===== src/rtl/uart_axil_ctrl.sv =====
//------------------------------------------------------------------------------
// uart_axil_ctrl : AXI4-Lite register front-end for a FIFO-buffered UART core
// Revision 1.0 - initial release
//------------------------------------------------------------------------------
`default_nettype none

module uart_axil_ctrl #(
  parameter int C_S_AXI_ADDR_WIDTH = 4,
  parameter int C_S_AXI_DATA_WIDTH = 32
) (
  input  logic                              S_AXI_ACLK,
  input  logic                              S_AXI_ARESET,
  input  logic [C_S_AXI_ADDR_WIDTH-1:0]     S_AXI_AWADDR,
  input  logic                              S_AXI_AWVALID,
  output logic                              S_AXI_AWREADY,
  input  logic [C_S_AXI_DATA_WIDTH-1:0]     S_AXI_WDATA,
  input  logic [C_S_AXI_DATA_WIDTH/8-1:0]   S_AXI_WSTRB,
  input  logic                              S_AXI_WVALID,
  output logic                              S_AXI_WREADY,
  output logic [1:0]                        S_AXI_BRESP,
  output logic                              S_AXI_BVALID,
  input  logic                              S_AXI_BREADY,
  input  logic [C_S_AXI_ADDR_WIDTH-1:0]     S_AXI_ARADDR,
  input  logic                              S_AXI_ARVALID,
  output logic                              S_AXI_ARREADY,
  output logic [C_S_AXI_DATA_WIDTH-1:0]     S_AXI_RDATA,
  output logic [1:0]                        S_AXI_RRESP,
  output logic                              S_AXI_RVALID,
  input  logic                              S_AXI_RREADY,
  input  logic [7:0]                        uart_rx_data,
  input  logic                              uart_empty,
  output logic                              uart_rd_en,
  output logic [7:0]                        uart_tx_data,
  output logic                              uart_wr_en,
  input  logic                              uart_full,
  output logic                              uart_enable_rx,
  output logic                              uart_enable_tx,
  output logic                              Interrupt
);

  localparam logic [0:0] W_IDLE = 1'b0;
  localparam logic [0:0] W_RESP = 1'b1;
  localparam logic [0:0] R_IDLE = 1'b0;
  localparam logic [0:0] R_DATA = 1'b1;

  localparam logic [1:0] c_addr_rxdata = 2'd0;
  localparam logic [1:0] c_addr_txdata = 2'd1;
  localparam logic [1:0] c_addr_stat   = 2'd2;
  localparam logic [1:0] c_addr_ctrl   = 2'd3;

  localparam logic [1:0] c_resp_okay   = 2'b00;
  localparam logic [1:0] c_resp_slverr = 2'b10;

  logic [0:0]                    r_wstate;
  logic [0:0]                    r_rstate;
  logic                          r_bvalid;
  logic [1:0]                    r_bresp;
  logic                          r_rvalid;
  logic [1:0]                    r_rresp;
  logic [C_S_AXI_DATA_WIDTH-1:0] r_rdata;
  logic [7:0]                    r_tx_data;
  logic                          r_wr_en;
  logic                          r_en_rx;
  logic                          r_en_tx;
  logic                          r_ie;
  logic                          r_irq;

  logic                          w_wr_hs;
  logic                          w_rd_hs;
  logic                          w_arready;
  logic [1:0]                    w_waddr;
  logic [1:0]                    w_raddr;
  logic [C_S_AXI_DATA_WIDTH-1:0] w_rdata;
  logic                          w_unused;

  assign w_waddr = S_AXI_AWADDR[3:2];
  assign w_raddr = S_AXI_ARADDR[3:2];

  // Address and data are accepted together only; reset masks both ready paths
  assign w_wr_hs   = !S_AXI_ARESET && (r_wstate == W_IDLE) && S_AXI_AWVALID && S_AXI_WVALID;
  assign w_arready = !S_AXI_ARESET && (r_rstate == R_IDLE);
  assign w_rd_hs   = w_arready && S_AXI_ARVALID;

  assign S_AXI_AWREADY = w_wr_hs;
  assign S_AXI_WREADY  = w_wr_hs;
  assign S_AXI_ARREADY = w_arready;
  assign S_AXI_BVALID  = r_bvalid;
  assign S_AXI_BRESP   = r_bresp;
  assign S_AXI_RVALID  = r_rvalid;
  assign S_AXI_RRESP   = r_rresp;
  assign S_AXI_RDATA   = r_rdata;

  assign uart_tx_data   = r_tx_data;
  assign uart_wr_en     = r_wr_en;
  assign uart_enable_rx = r_en_rx;
  assign uart_enable_tx = r_en_tx;
  assign Interrupt      = r_irq;

  // Pop lands in the AR handshake cycle so the FWFT head is captured and consumed together
  assign uart_rd_en = w_rd_hs && (w_raddr == c_addr_rxdata) && !uart_empty;

  always_comb begin
    w_rdata = '0;
    case (w_raddr)
      c_addr_rxdata: begin
        if (!uart_empty) begin
          w_rdata[7:0] = uart_rx_data;
        end
      end
      c_addr_stat: begin
        w_rdata[0] = !uart_empty;
        w_rdata[1] = uart_full;
        w_rdata[2] = r_ie;
      end
      c_addr_ctrl: begin
        w_rdata[0] = r_en_rx;
        w_rdata[1] = r_en_tx;
        w_rdata[4] = r_ie;
      end
      default: w_rdata = '0;
    endcase
  end

  always_ff @(posedge S_AXI_ACLK) begin
    if (S_AXI_ARESET) begin
      r_wstate  <= W_IDLE;
      r_bvalid  <= 1'b0;
      r_bresp   <= c_resp_okay;
      r_tx_data <= 8'h00;
      r_wr_en   <= 1'b0;
      r_en_rx   <= 1'b0;
      r_en_tx   <= 1'b0;
      r_ie      <= 1'b0;
    end else begin
      r_wr_en <= 1'b0;
      case (r_wstate)
        W_IDLE: begin
          if (w_wr_hs) begin
            r_wstate <= W_RESP;
            r_bvalid <= 1'b1;
            r_bresp  <= c_resp_okay;
            if (S_AXI_WSTRB[0]) begin
              case (w_waddr)
                c_addr_txdata: begin
                  if (uart_full) begin
                    r_bresp <= c_resp_slverr;
                  end else begin
                    r_tx_data <= S_AXI_WDATA[7:0];
                    r_wr_en   <= 1'b1;
                  end
                end
                c_addr_ctrl: begin
                  r_en_rx <= S_AXI_WDATA[0];
                  r_en_tx <= S_AXI_WDATA[1];
                  r_ie    <= S_AXI_WDATA[4];
                end
                default: ;
              endcase
            end
          end
        end
        W_RESP: begin
          if (S_AXI_BREADY) begin
            r_wstate <= W_IDLE;
            r_bvalid <= 1'b0;
          end
        end
        default: r_wstate <= W_IDLE;
      endcase
    end
  end

  always_ff @(posedge S_AXI_ACLK) begin
    if (S_AXI_ARESET) begin
      r_rstate <= R_IDLE;
      r_rvalid <= 1'b0;
      r_rresp  <= c_resp_okay;
      r_rdata  <= '0;
    end else begin
      case (r_rstate)
        R_IDLE: begin
          if (w_rd_hs) begin
            r_rstate <= R_DATA;
            r_rvalid <= 1'b1;
            r_rresp  <= c_resp_okay;
            r_rdata  <= w_rdata;
          end
        end
        R_DATA: begin
          if (S_AXI_RREADY) begin
            r_rstate <= R_IDLE;
            r_rvalid <= 1'b0;
          end
        end
        default: r_rstate <= R_IDLE;
      endcase
    end
  end

  always_ff @(posedge S_AXI_ACLK) begin
    if (S_AXI_ARESET) begin
      r_irq <= 1'b0;
    end else begin
      r_irq <= r_ie && !uart_empty;
    end
  end

  // Address LSBs, upper data byte lanes and upper strobes have no function here
  assign w_unused = ^{S_AXI_AWADDR, S_AXI_ARADDR, S_AXI_WDATA, S_AXI_WSTRB};

endmodule

`default_nettype wire


===== config.mk =====
export PLATFORM = asap7
export DESIGN_NAME = uart_axil_ctrl
export DESIGN_NICKNAME = d
export VERILOG_FILES = /design/src/rtl/uart_axil_ctrl.sv
export SDC_FILE = /design/constraint.sdc
export NUM_CORES = 1
export LEC_CHECK = 0
export ABC_CLOCK_PERIOD_IN_PS = 170
export BUFFER_PORTS_ARGS = -buffer_cell BUFx2_ASAP7_75t_R
export CAP_MARGIN = 10
export CORE_MARGIN = 1.5
export CORE_UTILIZATION = 42
export CORNER = BC
export DETAILED_ROUTE_END_ITERATION = 8
export GPL_TIMING_DRIVEN = 1
export PLACE_DENSITY = 0.82
export SYNTH_ARGS = -nofsm -noshare
export SYNTH_HDL_FRONTEND = slang
export SYNTH_SLANG_ARGS = --single-unit
export TNS_END_PERCENT = 100

===== constraint.sdc =====
# times in ps, capacitances in fF
create_clock -name S_AXI_ACLK -period 170 [get_ports S_AXI_ACLK]
set_input_delay 8.5 -clock S_AXI_ACLK [delete_from_list [all_inputs] [get_ports S_AXI_ACLK]]
set_output_delay 8.5 -clock S_AXI_ACLK [all_outputs]
set_load 0.5 [all_outputs]

==> results of run 1 <==
==> what timing repair did <==
item,in CTS,in global routing
hold buffers,25,3
endpoints found under the setup margin,0,0
endpoints found under the hold margin,23,3
==> through the flow <==
step | hold WS [ps] | power [mW] | worst slack (ps) | area (sq um) | util
2_1_floorplan | 12.5 | 0.296 | 16.2 | 20.6 | -
3_3_place_gp | 26.2 | 0.311 | 16.2 | 23.6 | 0.539
3_5_place_dp | 26.1 | 0.312 | 17.2 | 23.6 | 0.539
4_1_cts | 0.761 | 0.407 | 16.6 | 25.6 | 0.585
5_1_grt | 0.397 | 0.420 | 10.1 | 25.8 | 0.590
6_report | 1.80 | 0.408 | 13.9 | 25.8 | 0.590
==> how the worst min path moves through the flow <==
stage	depth (start not counted)	endpoint	slack (ps)	start
after global routing	3	uart_tx_data[6]	0.4	S_AXI_WDATA[6]
after CTS	3	uart_tx_data[3]	0.8	S_AXI_WDATA[3]
after floorplan	2	Interrupt	13	uart_empty
after global placement	3	Interrupt	26	uart_empty
after detailed placement	3	Interrupt	26	uart_empty
final	4	S_AXI_RVALID	2	S_AXI_RREADY
==> registers in the layout (all words and copies together) (netlist names) <==
| register | flops |
|---|---|
| S_AXI_RDATA | 8 |
| uart_tx_data | 8 |
| Interrupt | 1 |
| S_AXI_BRESP | 1 |
| S_AXI_BVALID | 1 |
| S_AXI_RVALID | 1 |
| r_ie | 1 |
| r_rstate | 1 |
| r_wstate | 1 |
| uart_enable_rx | 1 |
| uart_enable_tx | 1 |
| uart_wr_en | 1 |
==> cells by family (layout without fill, tap and decap cells) <==
kind of cell	after synthesis	count (layout)	share of synthesized area
simple gates	43	43	0.212
other cells	1	27	0.00225
compound gates	28	28	0.171
flops	26	26	0.390
buf+inv	69	125	0.224
==> synth_stat cells (all sizes together) <==
master  instances  share of area
NOR2            4          0.018
AND3            2         0.0090
OR5             2          0.012
OA21            5          0.026
AO221           1         0.0075
AND4            1         0.0053
DFFHQN         26           0.39
INV            34          0.078
AND5            4          0.033
OA211          14          0.084
AO21            2         0.0090
BUF            35           0.15
OA31            1          0.011
AO22            4          0.027
OR3             3          0.014
AND2           10          0.045
NAND2          15          0.068
OR2             2         0.0090
OAI21           1         0.0060
TIELO           1         0.0023
==> layout make-up <==
type                       count  share of cell area
tie                           27              0.0457
timing repair buffer          88               0.251
multi-input combinational     71               0.289
clock buffer                   3             0.00847
tap                           48              0.0542
inverter                      34              0.0587
sequential                    26               0.294
==> power by group <==
part / internal, mW / switching [mW] / leakage, nW
Sequential: 0.237 / 0.00388 / 4.26
Combinational: 0.0430 / 0.0331 / 10.6
Clock: 0.0244 / 0.0667 / 0.130
Total: 0.304 / 0.104 / 14.9
==> metal layers <==
layer,track usage,share of wire,vias up
M1,-,-,642
M2,0.108,0.36,737
M3,0.0947,0.42,123
M4,0.0262,0.098,56
M5,0.0461,0.12,0
M6,0,0,0
M7,0,0,-
==> worst reg2reg max path, stage delays in order, from the launching register on <==
cell and delay [ps]:
DFFHQNx1 50, INVx1 11, OR5x1 27, BUFx3 25, NAND2x1 16, OA211x2 20
==> impl_results.md, run 1 <==
* Outcome: completed
* Yosys warns at 1
* Peak Freq at 6.41 GHz
* Critical path buffer and inverter count at 2
* Wire length on M3 at 189 um
* Syn-to-layout area delta at 33.0%
* Detail Placement HPWL at 361 um
* # H-tree levels at 1
* # diodes at 0
* Total clock buffers created by CTS at 3
* Boundary pin count at 115
* Startpoint type of the worst setup path: flip-flop
* Leading cell types in the layout, fill and taps excluded: BUFx2 (87), INVx1 (33), TIELOx1 (27)
* Crit path depth at 5
* Clock-pin slew on the worst setup and hold paths at 30 ps
* Fin. Hold Viols at 0
* Critical path endpoint category: flip-flop
* Final Max Tran Viols at 0
* Slew margin rel. at 0.832
* Worst path slowest cell: DFFHQNx1
* Highest fanout seen on the critical path at 17
* Distinct cells, synth at 25
* Mapped cell area at 19.4 sq um
* Clk buf depth at 2
* DR iter-0 viols at 28
* Least-Margin Pin Slew at 53.7 ps
* Post-route clock skew at 2.52 ps
* Final wirelength at 450 um
* CP cell instances: INVx1 > OR5x1 > BUFx3 > NAND2x1 > OA211x2
* Register area share after synthesis at 0.390
* Skew-Pair Late Insertion Delay at 36 ps
* Seq. cell area at 7.58 sq um
* Row cnt at 24
* # Max-Cap Violations at 0
* Worst r2r src: r_wstate
* Share of cells above drive strength 1 at 0.502
* Via density at 5.25
* GRT overflow at 0
* Final period utilization at 0.918
* GRT Resource Usage Total at 0.0554
* Crit path kind: reg2reg
* Setup TNS at 0 ps
* Starting Density at 0.444
* Root Driver: BUFx2
* Syn Area/Cell at 0.116 sq um
* Die X-Extent at 9.80 um
* Fin cells at 297
* R2R setup slack at 14 ps
* Reg-to-Reg End: uart_tx_data[1]
* CTS tree: built
* DR WL M4 at 44 um
* Gpl congestion at 0.509
* Detail Route Antenna Nets at 0
* Final min period at 156 ps
* Area of the multi-input gates at 7.45 sq um
* RSZ-0062 raised after global routing: false
* First-pass GRT wire length at 684 um
* CP arrival at 185 ps
* Largest net degree at the start of global routing at 18
* Drt first pass iters at 2
* Die area at 96.0 sq um
* Crit path to: uart_tx_data[1]
* Clk sinks at 26
* Setup bufs post-CTS at 0
* CP max stage delay at 50 ps
* Core area at 43.7 sq um
* CTS resizes at 0
* WL M2 at 161 um
* Chip height at 9.80 um
* Top Family by Delay on Critical Path: flip-flops
* Req. time, crit path at 199 ps
* Worst hold path class: in2reg
* FILL cells at 251
* Vias in the first global route at 1420
* Post-Syn Instances at 167
* Peak supply drop at 3.71 mV
* Routed via count at 1558
* Dpl cells at 266
* Final net count at 312
* Drt wl/cell at 1.52 um
* Most common cell after layout, fill and taps aside: BUFx2
* FF-to-FF path depth at 5
* Critical Path Source: r_wstate
* PD cells at 15800 nW/um^2
* PortBufs at 56
* Leak at 14.9 nW
* Yosys reg bits at 26
* Endpoints failing setup at 0
* Drt drc at 0
(Power assumes the default switching activity.)
==> inputs of run 2 (changes only) <==
==> constraint.sdc (replaced) <==
# times in ps, capacitances in fF
create_clock -name S_AXI_ACLK -period 170 [get_ports S_AXI_ACLK]
set_input_delay 8.5 -clock S_AXI_ACLK [delete_from_list [all_inputs] [get_ports S_AXI_ACLK]]
set_output_delay 8.5 -clock S_AXI_ACLK [all_outputs]
set_load 10 [all_outputs]
==> run 2 against run 1 <==
Effect of this change: clock-buffer cell count is the same; global-route usage is the same; total power grew 17%; sequential share of layout area shrank 0.13 points; worst setup slack lost 8.2 ps; via count grew 1.0%; combinational power grew 89%; final cell count grew 0.34%; sequential power is essentially flat; first-iteration DRC count grew 11%; hold slack gained 0.082 ps; register-to-register slack gained 2 ps; critical endpoint is now uart_rd_en; largest cell class unchanged; highest routed layer unchanged.
==> impl_results.md, run 2 (synthesis results as in run 1) <==
* # Max-Cap Violations at 0
* R2R setup slack at 16 ps
* Startpoint type of the worst setup path: flip-flop
* Reg-to-Reg End: uart_tx_data[1]
* Hold path endpoint: S_AXI_RVALID
* Slew margin rel. at 0.832
* Peak supply drop at 3.71 mV
* Final net count at 313
* RSZ-0062 raised after global routing: false
* Final min period at 164 ps
* Final period utilization at 0.966
* Drt drc at 0
* GRT overflow at 0
* Most common cell after layout, fill and taps aside: BUFx2
* Final wirelength at 456 um
* Clock-pin slew on the worst setup and hold paths at 30 ps
* Clk buf depth at 2
* Fin. Hold Viols at 0
* Die X-Extent at 9.80 um
* Largest net degree at the start of global routing at 18
* # H-tree levels at 1
* Peak Freq at 6.09 GHz
* Least-Margin Pin Slew at 53.7 ps
* GRT Resource Usage Total at 0.0554
* Setup TNS at 0 ps
* Core area at 43.7 sq um
* Outcome: completed
* Routed via count at 1574
* Leading cell types in the layout, fill and taps excluded: BUFx2 (85), INVx1 (33), TIELOx1 (27)
* Chip height at 9.80 um
* Boundary pin count at 115
* Worst r2r src: r_wstate
* Root Driver: BUFx2
* Detail Route Antenna Nets at 0
* Final core utilization at 0.593
* Die area at 96.0 sq um
* First-pass GRT wire length at 684 um
* Leak at 15.1 nW
* Drt first pass iters at 2
* CTS tree: built
* Detail Placement HPWL at 361 um
* Gr busiest metal: M2
* Gpl congestion at 0.509
* Clk sinks at 26
* DR iter-0 viols at 31
* Worst hold path stage count at 4
* Worst hold path class: in2reg
* Global routing usage on M3 at 0.0947
* Share of cells above drive strength 1 at 0.504
* Syn-to-layout area delta at 33.6%
* GRT M4 Usage at 0.0262
* Vias in the first global route at 1420
* Highest fanout seen on the critical path at 7
* Total clock buffers created by CTS at 3
* Final Max Tran Viols at 0
* Endpoints failing setup at 0
* Critical path endpoint category: output port
* Row cnt at 24
* Post-route clock skew at 2.48 ps
* PD cells at 18300 nW/um^2
* PortBufs at 56
* Req. time, crit path at 162 ps
* Via density at 5.28
* FF-to-FF path depth at 5
* Min-delay src: S_AXI_RREADY
* M2 Usage GRT at 0.108
* Skew-Pair Late Insertion Delay at 36 ps
* Drt wl/cell at 1.53 um
* Crit path kind: reg2out
* CP arrival at 156 ps
* Starting Density at 0.444
* # diodes at 0
run 2: cell types whose count changed in the layout (fill, tap and decap cells not counted), sizes merged:
| cell | before | now |
|---|---|---|
| BUF | 91 | 92 |
run 2: routing by layer:
metal	routed length, um	up-vias
M1	-	644
M2	159	743
M3	195	131
M4	47	56
M5	54	0
M6	0	0
M7	0	-
run 2: worst max path at each step:
stage / startpoint / to / slack, ps / cells past startpoint
floorplan: r_wstate / uart_tx_data[1] / 16 / 6
global route: r_rstate / uart_rd_en / 1 / 3
global placement: r_wstate / uart_tx_data[3] / 16 / 5
CTS: r_wstate / S_AXI_WREADY / 3 / 3
finish: r_rstate / uart_rd_en / 6 / 3
detailed placement: r_wstate / uart_tx_data[1] / 17 / 5
run 2: report_power, final:
group	internal, mW	leakage, nW	switching [mW]
combinational	0.0444	10.7	0.0994
sequential	0.237	4.26	0.00380
clock	0.0244	0.130	0.0665
total	0.306	15.1	0.170
run 2: area by class of cell:
cell class                 instances  area (sq um)
fill                             253          17.8
sequential                        26          7.58
multi-input combinational         71          7.45
timing repair buffer              89          6.59
inverter                          34          1.52
tap                               48          1.40
tie                               27          1.18
clock buffer                       3         0.219
run 2: per-stage QoR:
stage          setup WS, ps  hold slack, ps  power (mW)  std cells  cell area, sq um
6_report               5.71            1.89       0.475        298              25.9
5_1_grt               0.972           0.397       0.488        298              25.9
4_1_cts                2.69           0.761       0.473        294              25.6
3_5_place_dp           17.2            26.1       0.378        266              23.6
3_3_place_gp           16.2            26.2       0.377        266              23.6
2_1_floorplan          16.2            12.5       0.363        193              20.6
run 2: what timing repair did:
action | in CTS | in global routing
resized for setup | 0 | 2
setup buffers | 0 | 1
setup endpoints to repair | 0 | 2
hold buffers | 25 | 3
hold endpoints to repair | 23 | 3
run 2: worst max-delay path, stage by stage, from the launching register on:
cell and delay, ps:
DFFHQNx1 44, BUFx3 17, AND5x2 28, BUFx2 29
==> inputs of run 3 (changes only) <==
--- a/config.mk
+++ b/config.mk
@@ -5,11 +5,12 @@
 export SDC_FILE = /design/constraint.sdc
 export NUM_CORES = 1
 export LEC_CHECK = 0
+export ABC_AREA = 1
 export ABC_CLOCK_PERIOD_IN_PS = 170
 export BUFFER_PORTS_ARGS = -buffer_cell BUFx2_ASAP7_75t_R
 export CAP_MARGIN = 10
 export CORE_MARGIN = 1.5
-export CORE_UTILIZATION = 42
+export CORE_UTILIZATION = 44
 export CORNER = BC
 export DETAILED_ROUTE_END_ITERATION = 8
 export GPL_TIMING_DRIVEN = 1
==> run 3 against run 2 <==
Effect of this change: non-clock buffer count increased by 23; clock-buffer cell count grew 1; die area up 6.7%; total power rose by 10%; sequential share of layout area fell by 4.9 points; highest routed layer unchanged; maximum frequency shrank 0.66%; largest power group unchanged; first-iteration DRC count is 65% lower; worst setup slack lost 1.1 ps; largest cell class is now multi-input combinational cells.
==> impl_results.md, run 3 <==
* Via density at 5.10
* Boundary pin count at 115
* CP max stage delay at 45 ps
* Critical path buffer and inverter count at 2
* Count leader, synth: INVx1
* Final period utilization at 0.973
* Final net count at 362
* Hold path endpoint: S_AXI_RDATA[1]
* Least-Margin Pin Slew at 70.1 ps
* GRT overflow at 0
* R2R setup slack at 12 ps
* Drt first pass iters at 4
* FF-to-FF path depth at 5
* Most common cell after layout, fill and taps aside: BUFx2
* CP cell instances: INVx2 > NOR2x2 > NAND2x2 > NOR2x2 > BUFx6f
* Row cnt at 25
* Main flop type after synthesis: DFFHQNx1
* PortBufs at 56
* Worst r2r src: r_wstate
* Die X-Extent at 10.1 um
* Fin cells at 350
* Yosys warns at 1
* Slew margin rel. at 0.781
* Starting Density at 0.467
* Share of cells above drive strength 1 at 0.473
* Gpl congestion at 0.496
* Total clock buffers created by CTS at 3
* # diodes at 0
* Leading cell types by count after synthesis: INVx1 (35), BUFx2 (30), DFFHQNx1 (26)
* CP arrival at 157 ps
* Leading cell types in the layout, fill and taps excluded: BUFx2 (104), INVx1 (34), TIELOx1 (27)
* Crit path kind: reg2out
* Routed via count at 1785
* Clock-pin slew on the worst setup and hold paths at 33 ps
* DR iter-0 viols at 11
* Distinct cells, synth at 21
* Startpoint type of the worst setup path: flip-flop
* Worst path slowest cell: DFFHQNx1
* Min-delay src: uart_full
* Total power at 0.525 mW
* Skew-Pair Late Insertion Delay at 37 ps
* Worst hold path stage count at 4
* Peak Freq at 6.05 GHz
* Chip height at 10.1 um
* Ys async rst share at 0
* # H-tree levels at 1
* # Max-Cap Violations at 0
* Vias in the first global route at 1806
* Cell taking the most area after synthesis: DFFHQNx1
* First-pass GRT wire length at 796 um
* Endpoints failing setup at 0
* Top area cells in the synthesized netlist: DFFHQNx1 (34%), BUFx2 (9.8%), OAI21x1 (8.4%)
* Critical Path Most Common Cell: NOR2x2
* Core area at 47.7 sq um
* Req. time, crit path at 162 ps
* PD cells at 16800 nW/um^2
* Final wirelength at 506 um
* Critical Path Source: r_rstate
* Detail Route Antenna Nets at 0
* Detail Placement HPWL at 378 um
* Wire length on M3 at 227 um
* Dpl cells at 294
* Highest fanout seen on the critical path at 6
* Largest net degree at the start of global routing at 18
* WL M2 at 178 um
* Post-route clock skew at 2.36 ps
* Top Family by Delay on Critical Path: flip-flops
* DR WL M4 at 45 um
* Peak supply drop at 4.75 mV
* Root Driver: BUFx2
* Drt wl/cell at 1.45 um
* Syn Area/Cell at 0.117 sq um
* Mapped cell area at 22.3 sq um
* Clk sinks at 26
* Clk buf depth at 2
* Drt drc at 0
* Reg-to-Reg End: uart_tx_data[1]
* CTS tree: built
* Register area share after synthesis at 0.340
* Worst hold path class: in2reg
* Leak at 18.3 nW
* Final min period at 165 ps
* Yosys reg bits at 26
* Area share of the largest cell type after synthesis at 0.340
* Die area at 102 sq um
* Final Max Tran Viols at 0
* Post-Syn Instances at 190
* Fin. Hold Viols at 0
* Critical path endpoint category: output port
* GRT Resource Usage Total at 0.0614
* Outcome: completed
* Syn-to-layout area delta at 39.7%
* RSZ-0062 raised after global routing: false
==> run 3: cell count changes in the layout (fill, tap and decap cells not counted), moves of 4 or more <==
cell / previous run / this run
AND3x1: 2 / 7
OA211x2: 14 / 0
BUFx2: 85 / 104
AOI21x1: 0 / 12
AO22x1: 4 / 0
NOR2x1: 4 / 9
OAI21x1: 1 / 16
NOR2x2: 0 / 10
==> run 3: stage by stage <==
stage                util  TNS [ps]  area, sq um  worst slack [ps]  hold WS [ps]
detailed placement  0.563         0         26.9              12.7          25.3
global route        0.653         0         31.2            0.0404          1.17
floorplan               -     -54.6         23.5             -4.85          10.8
global placement    0.563         0         26.9              15.4          25.2
finish              0.653         0         31.2              4.61          2.10
CTS                 0.643         0         30.7             0.611         0.956
==> run 3: area by class of cell <==
cell class	count	area [sq um]
clock buffers	4	0.335
fillers	265	16.6
inverters	36	1.65
multi-input cells	95	10.6
flip-flops and latches	26	7.58
well taps	50	1.46
tie cells	27	1.18
repair buffers	112	8.38
==> run 3: metal layers <==
metal	global-route usage	part of all wire	vias to the layer above
M7	0	0	-
M6	0	0	0
M5	0.0371	0.11	0
M4	0.0306	0.089	52
M3	0.116	0.45	104
M2	0.117	0.35	887
M1	-	-	742
==> run 3: logic make-up after synthesis <==
kind of cell | synth area share
AND/OR/NAND/NOR | 0.297
buffers and inverters | 0.184
other | 0.00196
flip-flops | 0.340
AO/OA/AOI/OAI | 0.176
==> run 3: worst max path at each step <==
stage	end	depth (start not counted)
floorplan	S_AXI_RDATA[3]	6
global placement	uart_tx_data[3]	5
detailed placement	uart_tx_data[3]	5
CTS	uart_rd_en	5
global route	uart_rd_en	5
finish	uart_rd_en	5
==> run 3: repair_timing <==
action	in CTS	in global routing
endpoints found under the setup margin	1	1
pin swaps	0	0
hold buffers	46	0
resized for setup	3	0
setup buffers	1	5
hold endpoints to repair	25	0
==> run 3: worst min-delay path, stage by stage <==
cell     delay [ps]
BUFx2            13
AND3x1           14
OAI21x1           9
AOI21x1           8
==> run 3: report_power, final <==
group | total (mW) | internal (mW) | switching, mW
sequential | 0.240 | 0.237 | 0.00300
clock | 0.110 | 0.0384 | 0.0715
combinational | 0.175 | 0.0543 | 0.121
total | 0.525 | 0.329 | 0.196
